## src/rtl/note_dispatch_pkg.sv

```systemverilog
// Shared widths, rest encoding and dispatcher state codes for the note dispatcher.
package note_dispatch_pkg;

    localparam int NOTE_W = 6;
    localparam int DUR_W  = 6;

    localparam logic [NOTE_W-1:0] NOTE_REST = 6'd0;

    typedef logic [1:0] state_t;

    localparam state_t FETCH    = 2'd0;
    localparam state_t DISPATCH = 2'd1;
    localparam state_t WAIT     = 2'd2;

endpackage

```

## src/rtl/note_dispatcher_if.sv

```systemverilog
// Song-item handshake from the song reader plus the load bus into the note players.
interface note_dispatcher_if #(
    parameter int unsigned NUM_PLAYERS = 3
);
    import note_dispatch_pkg::*;

    logic                   note_valid;
    logic                   note_ready;
    logic                   item_is_wait;
    logic [NOTE_W-1:0]      note_in;
    logic [DUR_W-1:0]       duration_in;
    logic [NUM_PLAYERS-1:0] player_playing;
    logic [NUM_PLAYERS-1:0] load_new_note;
    logic [NOTE_W-1:0]      note_to_load;
    logic [DUR_W-1:0]       duration_to_load;

    modport master (
        input  note_valid,
        input  item_is_wait,
        input  note_in,
        input  duration_in,
        input  player_playing,
        output note_ready,
        output load_new_note,
        output note_to_load,
        output duration_to_load
    );

    modport slave (
        output note_valid,
        output item_is_wait,
        output note_in,
        output duration_in,
        output player_playing,
        input  note_ready,
        input  load_new_note,
        input  note_to_load,
        input  duration_to_load
    );

endinterface

```

## src/rtl/rr_free_picker.sv

```systemverilog
// Combinational round-robin picker: grants the first set bit of `free` at or after rr_ptr.
module rr_free_picker #(
    parameter int unsigned  NUM_PLAYERS = 3,
    localparam int unsigned PTR_W       = $clog2(NUM_PLAYERS)
) (
    input  logic [NUM_PLAYERS-1:0] free,
    input  logic [PTR_W-1:0]       rr_ptr,
    output logic [NUM_PLAYERS-1:0] grant,
    output logic                   any_free
);

    logic [NUM_PLAYERS-1:0] upper;
    logic [NUM_PLAYERS-1:0] pool;
    logic                   taken;

    // Search the indices at/after rr_ptr first; fall back to the wrapped-around low part.
    always_comb begin
        upper = '0;
        for (int i = 0; i < NUM_PLAYERS; i++) begin
            upper[i] = free[i] && (PTR_W'(i) >= rr_ptr);
        end
        pool  = (|upper) ? upper : free;
        grant = '0;
        taken = 1'b0;
        for (int i = 0; i < NUM_PLAYERS; i++) begin
            if (pool[i] && !taken) begin
                grant[i] = 1'b1;
                taken    = 1'b1;
            end
        end
        any_free = |free;
    end

endmodule

```

## src/rtl/note_dispatcher.sv

```systemverilog
// Pulls song items, assigns notes round-robin to free note players and paces waits by beats.
// Optional NOTE_STEAL_EN: when no player is free, reload player rr_ptr instead of stalling.
module note_dispatcher
    import note_dispatch_pkg::*;
#(
    parameter int unsigned  NUM_PLAYERS = 3,
    localparam int unsigned PTR_W       = $clog2(NUM_PLAYERS)
) (
    input  logic                     clk,
    input  logic                     reset,
    input  logic                     play_enable,
    input  logic                     beat,
    note_dispatcher_if.master        bus,
    output logic                     dispatch_stall
);

    state_t                 state_q, state_d;
    logic [PTR_W-1:0]       rr_ptr_q, rr_ptr_d;
    logic [PTR_W-1:0]       grant_idx;
    logic [NUM_PLAYERS-1:0] pending_q, pending_d;
    logic [NUM_PLAYERS-1:0] load_q, load_d;
    logic [NUM_PLAYERS-1:0] free, free_grant, load_grant;
    logic                   any_free, fire, accept;
    logic [DUR_W-1:0]       wait_cnt_q, wait_cnt_d;
    logic [NOTE_W-1:0]      hold_note_q, hold_note_d, note_q, note_d;
    logic [DUR_W-1:0]       hold_dur_q, hold_dur_d, dur_q, dur_d;

    // A loaded player stays unavailable until its playing flag has been seen high.
    assign free   = ~bus.player_playing & ~pending_q;
    assign accept = (state_q == FETCH) && play_enable && bus.note_valid;

    rr_free_picker #(
        .NUM_PLAYERS(NUM_PLAYERS)
    ) u_picker (
        .free     (free),
        .rr_ptr   (rr_ptr_q),
        .grant    (free_grant),
        .any_free (any_free)
    );

`ifdef NOTE_STEAL_EN
    logic [NUM_PLAYERS-1:0] steal_grant;
    logic                   steal_any;

    // An all-ones mask makes the picker return the one-hot of rr_ptr itself.
    rr_free_picker #(
        .NUM_PLAYERS(NUM_PLAYERS)
    ) u_steal_picker (
        .free     ({NUM_PLAYERS{1'b1}}),
        .rr_ptr   (rr_ptr_q),
        .grant    (steal_grant),
        .any_free (steal_any)
    );

    assign load_grant     = any_free ? free_grant : steal_grant;
    assign fire           = (state_q == DISPATCH) && play_enable && (any_free || steal_any);
    assign dispatch_stall = 1'b0;
`else
    assign load_grant     = free_grant;
    assign fire           = (state_q == DISPATCH) && play_enable && any_free;
    assign dispatch_stall = (state_q == DISPATCH) && !any_free;
`endif

    always_comb begin
        grant_idx = '0;
        for (int i = 0; i < NUM_PLAYERS; i++) begin
            if (load_grant[i]) grant_idx = PTR_W'(i);
        end
    end

    always_comb begin
        state_d     = state_q;
        rr_ptr_d    = rr_ptr_q;
        wait_cnt_d  = wait_cnt_q;
        hold_note_d = hold_note_q;
        hold_dur_d  = hold_dur_q;
        note_d      = note_q;
        dur_d       = dur_q;
        load_d      = '0;
        case (state_q)
            FETCH: begin
                if (accept) begin
                    if (bus.item_is_wait) begin
                        if (bus.duration_in != '0) begin
                            wait_cnt_d = bus.duration_in;
                            state_d    = WAIT;
                        end
                    end else if (bus.note_in != NOTE_REST && bus.duration_in != '0) begin
                        hold_note_d = bus.note_in;
                        hold_dur_d  = bus.duration_in;
                        state_d     = DISPATCH;
                    end
                end
            end
            DISPATCH: begin
                if (fire) begin
                    load_d   = load_grant;
                    note_d   = hold_note_q;
                    dur_d    = hold_dur_q;
                    rr_ptr_d = (grant_idx == PTR_W'(NUM_PLAYERS - 1)) ? '0 : grant_idx + 1'b1;
                    state_d  = FETCH;
                end
            end
            WAIT: begin
                if (beat && play_enable) begin
                    wait_cnt_d = wait_cnt_q - 1'b1;
                    if (wait_cnt_q == 6'd1) state_d = FETCH;
                end
            end
            default: state_d = FETCH;
        endcase
        pending_d = (pending_q & ~bus.player_playing) | load_d;
    end

    always_ff @(posedge clk or negedge reset) begin
        if (!reset) begin
            state_q     <= FETCH;
            rr_ptr_q    <= '0;
            pending_q   <= '0;
            wait_cnt_q  <= '0;
            hold_note_q <= '0;
            hold_dur_q  <= '0;
            note_q      <= '0;
            dur_q       <= '0;
            load_q      <= '0;
        end else begin
            state_q     <= state_d;
            rr_ptr_q    <= rr_ptr_d;
            pending_q   <= pending_d;
            wait_cnt_q  <= wait_cnt_d;
            hold_note_q <= hold_note_d;
            hold_dur_q  <= hold_dur_d;
            note_q      <= note_d;
            dur_q       <= dur_d;
            load_q      <= load_d;
        end
    end

    assign bus.note_ready       = (state_q == FETCH) && play_enable;
    assign bus.load_new_note    = load_q;
    assign bus.note_to_load     = note_q;
    assign bus.duration_to_load = dur_q;

endmodule

```

## src/flat_wrapper.sv

```systemverilog
// flat-port wrapper written by rule: the top's interface ports become plain ports
module note_dispatcher_flat import note_dispatch_pkg::*;
#(
    parameter int unsigned  NUM_PLAYERS = 3,
    localparam int unsigned PTR_W       = $clog2(NUM_PLAYERS)
)
  (clk, reset, play_enable, beat, dispatch_stall, bus_note_valid, bus_item_is_wait, bus_note_in, bus_duration_in, bus_player_playing, bus_note_ready, bus_load_new_note, bus_note_to_load, bus_duration_to_load);
  note_dispatcher_if #(.NUM_PLAYERS(NUM_PLAYERS)) bus_i ();
  input  logic clk;
  input  logic reset;
  input  logic play_enable;
  input  logic beat;
  output logic dispatch_stall;
  input wire logic [$bits(bus_i.note_valid)-1:0] bus_note_valid;
  input wire logic [$bits(bus_i.item_is_wait)-1:0] bus_item_is_wait;
  input wire logic [$bits(bus_i.note_in)-1:0] bus_note_in;
  input wire logic [$bits(bus_i.duration_in)-1:0] bus_duration_in;
  input wire logic [$bits(bus_i.player_playing)-1:0] bus_player_playing;
  output wire logic [$bits(bus_i.note_ready)-1:0] bus_note_ready;
  output wire logic [$bits(bus_i.load_new_note)-1:0] bus_load_new_note;
  output wire logic [$bits(bus_i.note_to_load)-1:0] bus_note_to_load;
  output wire logic [$bits(bus_i.duration_to_load)-1:0] bus_duration_to_load;
  assign bus_i.note_valid = bus_note_valid;
  assign bus_i.item_is_wait = bus_item_is_wait;
  assign bus_i.note_in = bus_note_in;
  assign bus_i.duration_in = bus_duration_in;
  assign bus_i.player_playing = bus_player_playing;
  assign bus_note_ready = bus_i.note_ready;
  assign bus_load_new_note = bus_i.load_new_note;
  assign bus_note_to_load = bus_i.note_to_load;
  assign bus_duration_to_load = bus_i.duration_to_load;
  note_dispatcher #(.NUM_PLAYERS(NUM_PLAYERS)) u_core (.clk(clk), .reset(reset), .play_enable(play_enable), .beat(beat), .bus(bus_i), .dispatch_stall(dispatch_stall));
endmodule
```

## config.mk

```make
export PLATFORM = asap7
export DESIGN_NAME = note_dispatcher_flat
export DESIGN_NICKNAME = d
export VERILOG_FILES = /design/src/rtl/note_dispatch_pkg.sv /design/src/rtl/note_dispatcher_if.sv /design/src/rtl/rr_free_picker.sv /design/src/rtl/note_dispatcher.sv /design/src/flat_wrapper.sv
export SDC_FILE = /design/constraint.sdc
export NUM_CORES = 1
export LEC_CHECK = 0
export BUFFER_PORTS_ARGS = -buffer_cell BUFx2_ASAP7_75t_R
export CORE_AREA = 1 1 8.8 9
export CORNER = BC
export DETAILED_ROUTE_END_ITERATION = 10
export DIE_AREA = 0 0 9.8 10
export PLACE_DENSITY = 0.82
export SETUP_SLACK_MARGIN = 50.0
export SYNTH_ARGS = -nofsm -noshare
export SYNTH_HDL_FRONTEND = slang
export SYNTH_SLANG_ARGS = --single-unit
```

## constraint.sdc

```tcl
# times in ps, capacitances in fF
create_clock -name clk -period 470 [get_ports clk]
set_input_delay 23.5 -clock clk [delete_from_list [all_inputs] [get_ports clk]]
set_output_delay 23.5 -clock clk [all_outputs]
set_load 5 [all_outputs]
```

==> results of run 1 <==
==> logic make-up after synthesis <==
family / Yosys count / share of synthesized area [%]
DFF: 40 / 51.2
AOI/OAI and AO/OA: 61 / 22.0
buffers and inverters: 44 / 8.56
and+or+nand+nor: 55 / 17.0
xor gates and xnor gates: 2 / 1.08
other: 1 / 0.148
==> Yosys cell counts, types with 5 or more instances <==
library cell  count
AOI21x1           5
OA211x2           5
AO22x1            5
INVx1            35
DFFASRHQNx1      40
AND3x1            8
OA21x2           15
AO21x1           17
NOR2x1           13
AO21x2            6
AND2x2            5
BUFx2             5
NAND2x1          17
==> path summary, 6_finish.rpt <==
kind | start | end | slack (ps) | cells after the start
max in group asynchronous | reset | u_core.pending_q[0] | 434 | 1
worst max register to register | u_core.state_q[0] | u_core.hold_note_q[0] | 229 | 5
worst max-delay path | u_core.state_q[0] | u_core.hold_note_q[0] | 229 | 5
worst min-delay path | reset | u_core.wait_cnt_q[4] | -3 | 1
min in group clk | bus_player_playing[2] | u_core.pending_q[2] | 4 | 3
worst min register to register | u_core.pending_q[1] | u_core.pending_q[1] | 44 | 1
==> routing by layer <==
metal / share of wire, % / wire [um] / vias up / track usage [%]
M7: 0 / 0 / - / 0
M6: 0 / 0 / 0 / 0
M5: 4.1 / 21 / 0 / 2.49
M4: 10 / 53 / 25 / 2.18
M3: 48 / 245 / 152 / 13.1
M2: 37 / 186 / 1084 / 14.6
M1: - / - / 805 / -
==> what timing repair did <==
| item | 4_1_cts | 5_1_grt |
|---|---|---|
| gates resized for setup | 0 | 0 |
| hold buffers | 16 | 0 |
| endpoints found under the hold margin | 15 | 0 |
==> area by class of cell <==
class	count	area, sq um	share of cell area, %
multi-input cells	118	11.9	32.7
flip-flops and latches	40	15.2	41.7
clock buffers	5	0.365	1.00
well taps	58	1.69	4.65
clock inverters	2	0.146	0.401
repair buffers	53	3.86	10.6
tie cells	40	1.75	4.81
inverters	35	1.53	4.21
==> flip-flops by register name, summed over array words and instances, names as in the netlist <==
register and flops:
u_core.hold_dur_q 6, u_core.state_q 2, u_core.bus.note_to_load 6, u_core.hold_note_q 6
u_core.bus.load_new_note 3, u_core.pending_q 3, u_core.rr_ptr_q 2, u_core.wait_cnt_q 6
u_core.bus.duration_to_load 6
==> where the power goes <==
| part | total (W) | leakage (nW) | switching (W) | internal, W |
|---|---|---|---|---|
| sequential | 0.000234 | 4.48 | 0.0000441 | 0.000190 |
| clock | 0.0000596 | 0.315 | 0.0000428 | 0.0000168 |
| combinational | 0.000245 | 11.2 | 0.000123 | 0.000122 |
==> per-stage QoR <==
stage	cell area, sq um	std cells	hold WS (ps)	util, %
finish	36.4	351	-2.74	60.2
global route	36.4	351	2.67	60.2
CTS	36.4	351	3.57	60.2
detailed placement	34.7	328	33.5	57.4
global placement	34.7	328	33.3	57.4
floorplan	31.3	242	6.60	-
==> impl_metrics.ini, run 1 <==
[timing]
whs_ps = -2.74
totalNegativeSetupSlack_ps = 0
relSlewSlack_pct = 52.3
skew_ps = 3.45
layout_min_cycle_time_ps = 241
worstMarginPinSlew_ps = 153
finalSetupViolCount = 0
rsz0062_at_grt = false
setup_slack_ps = 229
period_share_pct = 51.4
drv_slew = 0
max_freq_mhz = 4140
finalHoldViolations = 2

[outcome]
status = finished with violations
violations = negative hold slack

[logic_synthesis]
yosysWarnings = 1
yosys-top-cells-area = DFFASRHQNx1 51%, INVx1 5.2%, OA21x2 5.2%, AO21x1 5.0%, NAND2x1 5.0%
ys_async_sr_fraction_pct = 100
synth.distinct_cells = 30
ys_seq_area_share_pct = 51.2
synth_top_area_share_pct = 51.2
yosys.area.top_type = DFFASRHQNx1
synthFlopType = DFFASRHQNx1
syn_inst = 203
syn_area_sq_um = 29.6
ys_ff_latch = 40
syn_avg_cell_area_sq_um = 0.146

[min_path]
min_path_type = in2async

[routing]
wire_per_inst_um = 1.44
viasPerCell = 5.89
vias = 2066
antenna_left = 0
routed_wl_um = 507
first_iter_violations = 60
dr.pass1.iters = 2
drcViolationCount = 0

[floorplan]
die_h_um = 10
io_pins = 38
rows = 29
core_area_sq_um = 60.5
start_util_pct = 49.0
dieArea_sq_um = 98.0
die_w_um = 9.80

[critical_path]
critPathSlowestCell = AND3x1
cp-start-kind = register
path_class = reg2reg
cp-end-kind = register
critPathBufInv = 0
critical-path-top-delay-family = simple AND/OR/NAND/NOR gates
cp.arrival_ps = 268
crit_fanout = 25
crit_required_ps = 497
path_cells = AND3x4 -> OA211x2 -> AND3x1 -> NAND2x1 -> OA21x2
slowest_delay_ps = 66

[clock_network]
worstSkewPairLatency_ps = 39
numClockSinks = 40
clock_path_buffers = 2
cts_max_level = 2
cts_buffers = 5
cts_tree = built
postCtsSetupBuffers = 0
root_buffer = BUFx2
path_clk_slew_ps = 27

[final_layout]
nNetsFinal = 314
drive_gt1_share_pct = 33.4
final_common_cell = BUFx2
antenna_cells = 0
layout_common_cells = 58 x BUFx2, 40 x DFFASRHQNx1, 40 x TIEHIx1, 35 x INVx1
filler_cell_count = 341
syn_to_final_growth_pct = 22.8

[global_route]
track_usage_pct = 6.62
grt_pass1_wl_um = 844
grt_max_degree = 41
grt_pass1_vias = 1973
gr-total-overflow = 0

[run]
drv_cap = 0

[pwr]
p_total_w = 0.000538
irDropWorstVdd_mv = 2.52
p_leak_nw = 16.0
p_per_area_mw_per_mm2 = 14800

[placement]
place_congestion = 0.573
port_buffers = 37
dp_hpwl_um = 378
post-place-ws_ps = 234
Power figures use the tool's default switching activity.
==> run 2, diff against run 1 <==
--- a/config.mk
+++ b/config.mk
@@ -10,7 +10,7 @@
 export CORNER = BC
 export DETAILED_ROUTE_END_ITERATION = 10
 export DIE_AREA = 0 0 9.8 10
-export PLACE_DENSITY = 0.82
+export PLACE_DENSITY = 0.84
 export SETUP_SLACK_MARGIN = 50.0
 export SYNTH_ARGS = -nofsm -noshare
 export SYNTH_HDL_FRONTEND = slang
==> constraint.sdc (replaced) <==
# times in ps, capacitances in fF
create_clock -name clk -period 220 [get_ports clk]
set_input_delay 11 -clock clk [delete_from_list [all_inputs] [get_ports clk]]
set_output_delay 11 -clock clk [all_outputs]
set_load 5 [all_outputs]
==> run 2 against run 1 <==
Compared with the run above:
- the flow still finishes with violations (negative hold slack)
- final cell count rose by 10%
- flip-flop and latch count did not move
- critical endpoint unchanged
- clock skew fell by 0.27 ps
- largest power group unchanged
- clock power rose to 2.8 times the previous value
- sequential share of layout area fell by 4.3 points
==> impl_metrics.ini, run 2 (synthesized netlist as in run 1, its figures left out) <==
[clock_network]
cts_tree = built
cts_max_level = 2
root_buffer = BUFx2
cts_buffers = 5
path_clk_slew_ps = 28
clock_path_buffers = 2
numClockSinks = 40
worstSkewPairLatency_ps = 40

[critical_path]
cp-start-kind = register
path_cells = AND3x4 -> OA211x2 -> AND3x4 -> BUFx12f -> NAND2x2 -> OA21x2
worst-path-stages = 6
path_class = reg2reg
r2r_setup_slack_ps = 38
cpMostUsedCell = AND3x4
cp.arrival_ps = 209
crit_fanout = 7
crit_required_ps = 248
cp-end-kind = register
critPathSlowestCell = DFFASRHQNx1
r2r.worst_path.cells = 6
slowest_delay_ps = 55
critPathBufInv = 1
critical-path-top-delay-family = flip-flops

[min_path]
min_path_type = in2async

[placement]
dpl.cell_count = 329
port_buffers = 37
place_congestion = 0.573
dpl-instance-area_sq_um = 35.0
dp_hpwl_um = 374

[timing]
worstMarginPinSlew_ps = 149
layout_min_cycle_time_ps = 182
rsz0062_at_grt = true
max_freq_mhz = 5510
whs_ps = -5.80
drv_slew = 0
skew_ps = 3.18
totalNegativeSetupSlack_ps = 0
relSlewSlack_pct = 53.3
period_share_pct = 82.5
finalHoldViolations = 6
finalSetupViolCount = 0

[floorplan]
io_pins = 38
die_w_um = 9.80
start_util_pct = 49.0
core_area_sq_um = 60.5
rows = 29
dieArea_sq_um = 98.0
die_h_um = 10

[final_layout]
syn_to_final_growth_pct = 36.9
final_common_cell = BUFx2
final_util_pct = 67.1
drive_gt1_share_pct = 44.4
antenna_cells = 0
final_cell_count_no_fill = 387
nNetsFinal = 349
layout_common_cells = 74 x BUFx2, 40 x DFFASRHQNx1, 40 x TIEHIx1, 33 x INVx1, 17 x AO21x1
stdcell_area_sq_um = 40.5

[global_route]
busiest_layer = M3
track_usage_pct = 7.55
gr-usage-m2_pct = 15.1
grt_pass1_vias = 2152
grt_pass1_wl_um = 947
grtUsagem3_pct = 16.5
gr-total-overflow = 0
use_m4_pct = 2.47
grt_max_degree = 41

[routing]
routed_wl_um = 581
wire_per_inst_um = 1.50
drcViolationCount = 0
vias = 2296
first_iter_violations = 38
viasPerCell = 5.93
antenna_left = 0
dr.pass1.iters = 3

[outcome]
violations = negative hold slack
status = finished with violations

[pwr]
irDropWorstVdd_mv = 6.20
p_leak_nw = 20.2
p_per_area_mw_per_mm2 = 31400

[run]
drv_cap = 0
run 2: path summary, 6_finish.rpt:
kind                                            start                    end
min in group clk                bus_player_playing[2]    u_core.pending_q[2]
worst min register to register     u_core.rr_ptr_q[1]     u_core.rr_ptr_q[1]
worst min-delay path                            reset   u_core.wait_cnt_q[4]
worst max-delay path                u_core.state_q[0]  u_core.hold_note_q[0]
worst max register to register      u_core.state_q[0]  u_core.hold_note_q[0]
max in group asynchronous                       reset    u_core.pending_q[2]
run 2: worst register-to-register path: stages (launching register included):
cell	delay, ps
DFFASRHQNx1	55
AND3x4	24
OA211x2	28
AND3x4	22
BUFx12f	16
NAND2x2	8
OA21x2	16
run 2: final cells by class:
type	instances	area, sq um
multi-input combinational	120	12.8
inverter	35	1.57
tap	58	1.69
timing repair buffer	86	6.81
clock inverter	2	0.160
sequential	40	15.2
tie	40	1.75
clock buffer	6	0.598
fill	317	19.9
run 2: power by group:
| part | switching, W | total [W] | internal [W] |
|---|---|---|---|
| Combinational | 0.000293 | 0.000608 | 0.000316 |
| Sequential | 0.0000949 | 0.000500 | 0.000405 |
| Clock | 0.0000963 | 0.000164 | 0.0000673 |
| Total | 0.000484 | 0.00127 | 0.000788 |
run 2: what timing repair did:
action	in CTS	in global routing
setup buffers	9	4
hold endpoints to repair	62	0
cloned	4	0
endpoints found under the setup margin	38	36
resized for setup	11	12
hold buffers	33	0
pin swaps	8	5
run 2: layer usage:
metal  part of all wire [%]  vias to the layer above  routed length (um)
M4                      7.9                       26                  46
M6                        0                        0                   0
M3                       53                      132                 310
M2                       35                     1258                 201
M1                        -                      880                   -
M7                        0                        -                   0
M5                      3.8                        0                  22
run 2: through the flow:
stage | worst slack [ps] | power [W]
floorplan | 23.5 | 0.000950
finish | 38.4 | 0.00127
global placement | 31.8 | 0.00102
CTS | 40.5 | 0.00123
global route | 34.8 | 0.00131
detailed placement | 29.2 | 0.00102
==> run 3, diff against run 2 <==
--- a/config.mk
+++ b/config.mk
@@ -10,7 +10,7 @@
 export CORNER = BC
 export DETAILED_ROUTE_END_ITERATION = 10
 export DIE_AREA = 0 0 9.8 10
-export PLACE_DENSITY = 0.84
+export PLACE_DENSITY = 0.82
 export SETUP_SLACK_MARGIN = 50.0
 export SYNTH_ARGS = -nofsm -noshare
 export SYNTH_HDL_FRONTEND = slang
==> constraint.sdc (replaced) <==
# times in ps, capacitances in fF
create_clock -name clk -period 175 [get_ports clk]
set_input_delay 8.75 -clock clk [delete_from_list [all_inputs] [get_ports clk]]
set_output_delay 8.75 -clock clk [all_outputs]
set_load 5 [all_outputs]
==> run 3 against run 2 <==
Compared with the run above:
- clock skew decreased by 0.14 ps
- highest routed layer unchanged
- global-route usage increased by 0.46 points
- critical endpoint is now u_core.bus.duration_to_load[3]
- first-iteration DRC count decreased by 13%
- clock-buffer cell count increased by 1
- total power increased by 36%
- die area unchanged
- the flow finishes with violations (negative hold slack, negative setup slack)
- flip-flop and latch count unchanged
- critical path depth unchanged
- via count increased by 5.0%
==> impl_metrics.ini, run 3 (synthesized netlist as in run 1, its figures left out) <==
[final_layout]
syn_to_final_growth_pct = 47.8
final_util_pct = 72.4
nNetsFinal = 370
drive_gt1_share_pct = 50.6
antenna_cells = 0
layout_common_cells = 65 x BUFx2, 40 x DFFASRHQNx1, 40 x TIEHIx1, 34 x BUFx3, 30 x INVx1
final_common_cell = BUFx2
filler_cell_count = 287

[timing]
rsz0062_at_grt = true
drv_slew = 0
finalHoldViolations = 7
layout_min_cycle_time_ps = 178
max_freq_mhz = 5620
worstMarginPinSlew_ps = 134
finalSetupViolCount = 12
period_share_pct = 102
skew_ps = 3.04
relSlewSlack_pct = 58.3
whs_ps = -3.05
totalNegativeSetupSlack_ps = -24.1
setup_slack_ps = -2.89

[routing]
drcViolationCount = 0
routed_wl_um = 649
viasPerCell = 5.91
first_iter_violations = 33
wire_per_inst_um = 1.59
drt-m2-wl_um = 216
wl_m3_um = 343
antenna_left = 0
dr.pass1.iters = 3
dr_wl_m4_um = 70
vias = 2411

[clock_network]
path_clk_slew_ps = 27
root_buffer = BUFx2
cts_buffers = 5
cts_max_level = 2
numClockSinks = 40
cts_tree = built
worstSkewPairLatency_ps = 39
clock_path_buffers = 2

[critical_path]
cp-start-kind = register
startpoint = u_core.pending_q[2]
cp.arrival_ps = 205
crit_required_ps = 202
path_class = reg2reg
crit_fanout = 8
cp-end-kind = register
regToRegStartpoint = u_core.pending_q[2]

[outcome]
violations = negative hold slack, negative setup slack
status = finished with violations

[floorplan]
core_area_sq_um = 60.5
die_w_um = 9.80
io_pins = 38
die_h_um = 10
rows = 29
dieArea_sq_um = 98.0
start_util_pct = 49.0

[pwr]
p_leak_nw = 24.2
p_per_area_mw_per_mm2 = 39400
p_total_w = 0.00173
irDropWorstVdd_mv = 8.85

[placement]
port_buffers = 37
place_congestion = 0.559
dp_hpwl_um = 388
post-place-ws_ps = 0.335

[global_route]
gr-total-overflow = 0
grt_pass1_wl_um = 1020
grt_pass1_vias = 2246
grt_max_degree = 41
track_usage_pct = 8.01

[run]
drv_cap = 0

[min_path]
min_path_type = in2async
## run 3: cell types whose count changed in the layout (fill, tap and decap cells not counted), moves of 2 or more
| cell | before | now |
|---|---|---|
| BUFx3 | 14 | 34 |
| BUFx2 | 74 | 65 |
| BUFx6f | 2 | 10 |
| NAND2x2 | 2 | 9 |
| NAND2x1 | 15 | 9 |
| INVx1 | 33 | 30 |
| AND2x6 | 2 | 0 |
| BUFx4f | 0 | 2 |
| NOR2x1 | 9 | 7 |
| NOR2x2 | 4 | 6 |
## run 3: path summary, 6_finish.rpt
| check | endpoint | cells past startpoint | slack, ps |
|---|---|---|---|
| min in group clk | u_core.bus.load_new_note[2] | 3 | 3 |
| max in group asynchronous | u_core.bus.duration_to_load[0] | 2 | 145 |
| worst max register to register | u_core.bus.duration_to_load[3] | 6 | -3 |
| worst min register to register | u_core.bus.duration_to_load[1] | 2 | 49 |
| worst max-delay path | u_core.bus.duration_to_load[3] | 6 | -3 |
| worst min-delay path | u_core.wait_cnt_q[2] | 2 | -3 |
## run 3: worst max-delay path, cell delays in order (launching register included)
cell         delay, ps
DFFASRHQNx1         48
AO222x2             37
BUFx6f              15
AND2x4              18
BUFx6f              19
NAND2x2              8
OA21x2              16
## run 3: area by class of cell
cell class | instances | area [sq um] | area share (%)
clock buffer | 7 | 0.671 | 1.53
multi-input combinational | 120 | 13.3 | 30.4
timing repair buffer | 107 | 9.49 | 21.7
clock inverter | 1 | 0.0729 | 0.166
tie | 40 | 1.75 | 3.99
tap | 58 | 1.69 | 3.86
sequential | 40 | 15.2 | 34.6
inverter | 35 | 1.66 | 3.79
## run 3: routing by layer
layer	share of wire, %	global-route usage, %	up-vias
M5	2.8	2.01	0
M1	-	-	922
M7	0	0	-
M2	33	16.8	1303
M4	11	2.71	23
M6	0	0	0
M3	53	17.3	163
## run 3: metrics by stage
| stage | hold WS [ps] | instance area [sq um] | instances |
|---|---|---|---|
| floorplan | -8.15 | 31.6 | 242 |
| global placement | 17.8 | 35.8 | 337 |
| detailed placement | 18.3 | 35.8 | 337 |
| CTS | 2.24 | 41.9 | 400 |
| global route | 0.978 | 43.8 | 408 |
| finish | -3.05 | 43.8 | 408 |
## run 3: repair_timing
| action | CTS | global route |
|---|---|---|
| setup buffers | 16 | 8 |
| endpoints found under the hold margin | 62 | 0 |
| endpoints found under the setup margin | 42 | 51 |
| pin swaps | 12 | 11 |
| hold buffers | 33 | 0 |
| cloned | 6 | 0 |
| resized for setup | 29 | 26 |
## run 3: where the power goes
group	internal (W)	switching [W]
Clock	0.0000878	0.000114
Sequential	0.000509	0.000113
Combinational	0.000479	0.000423
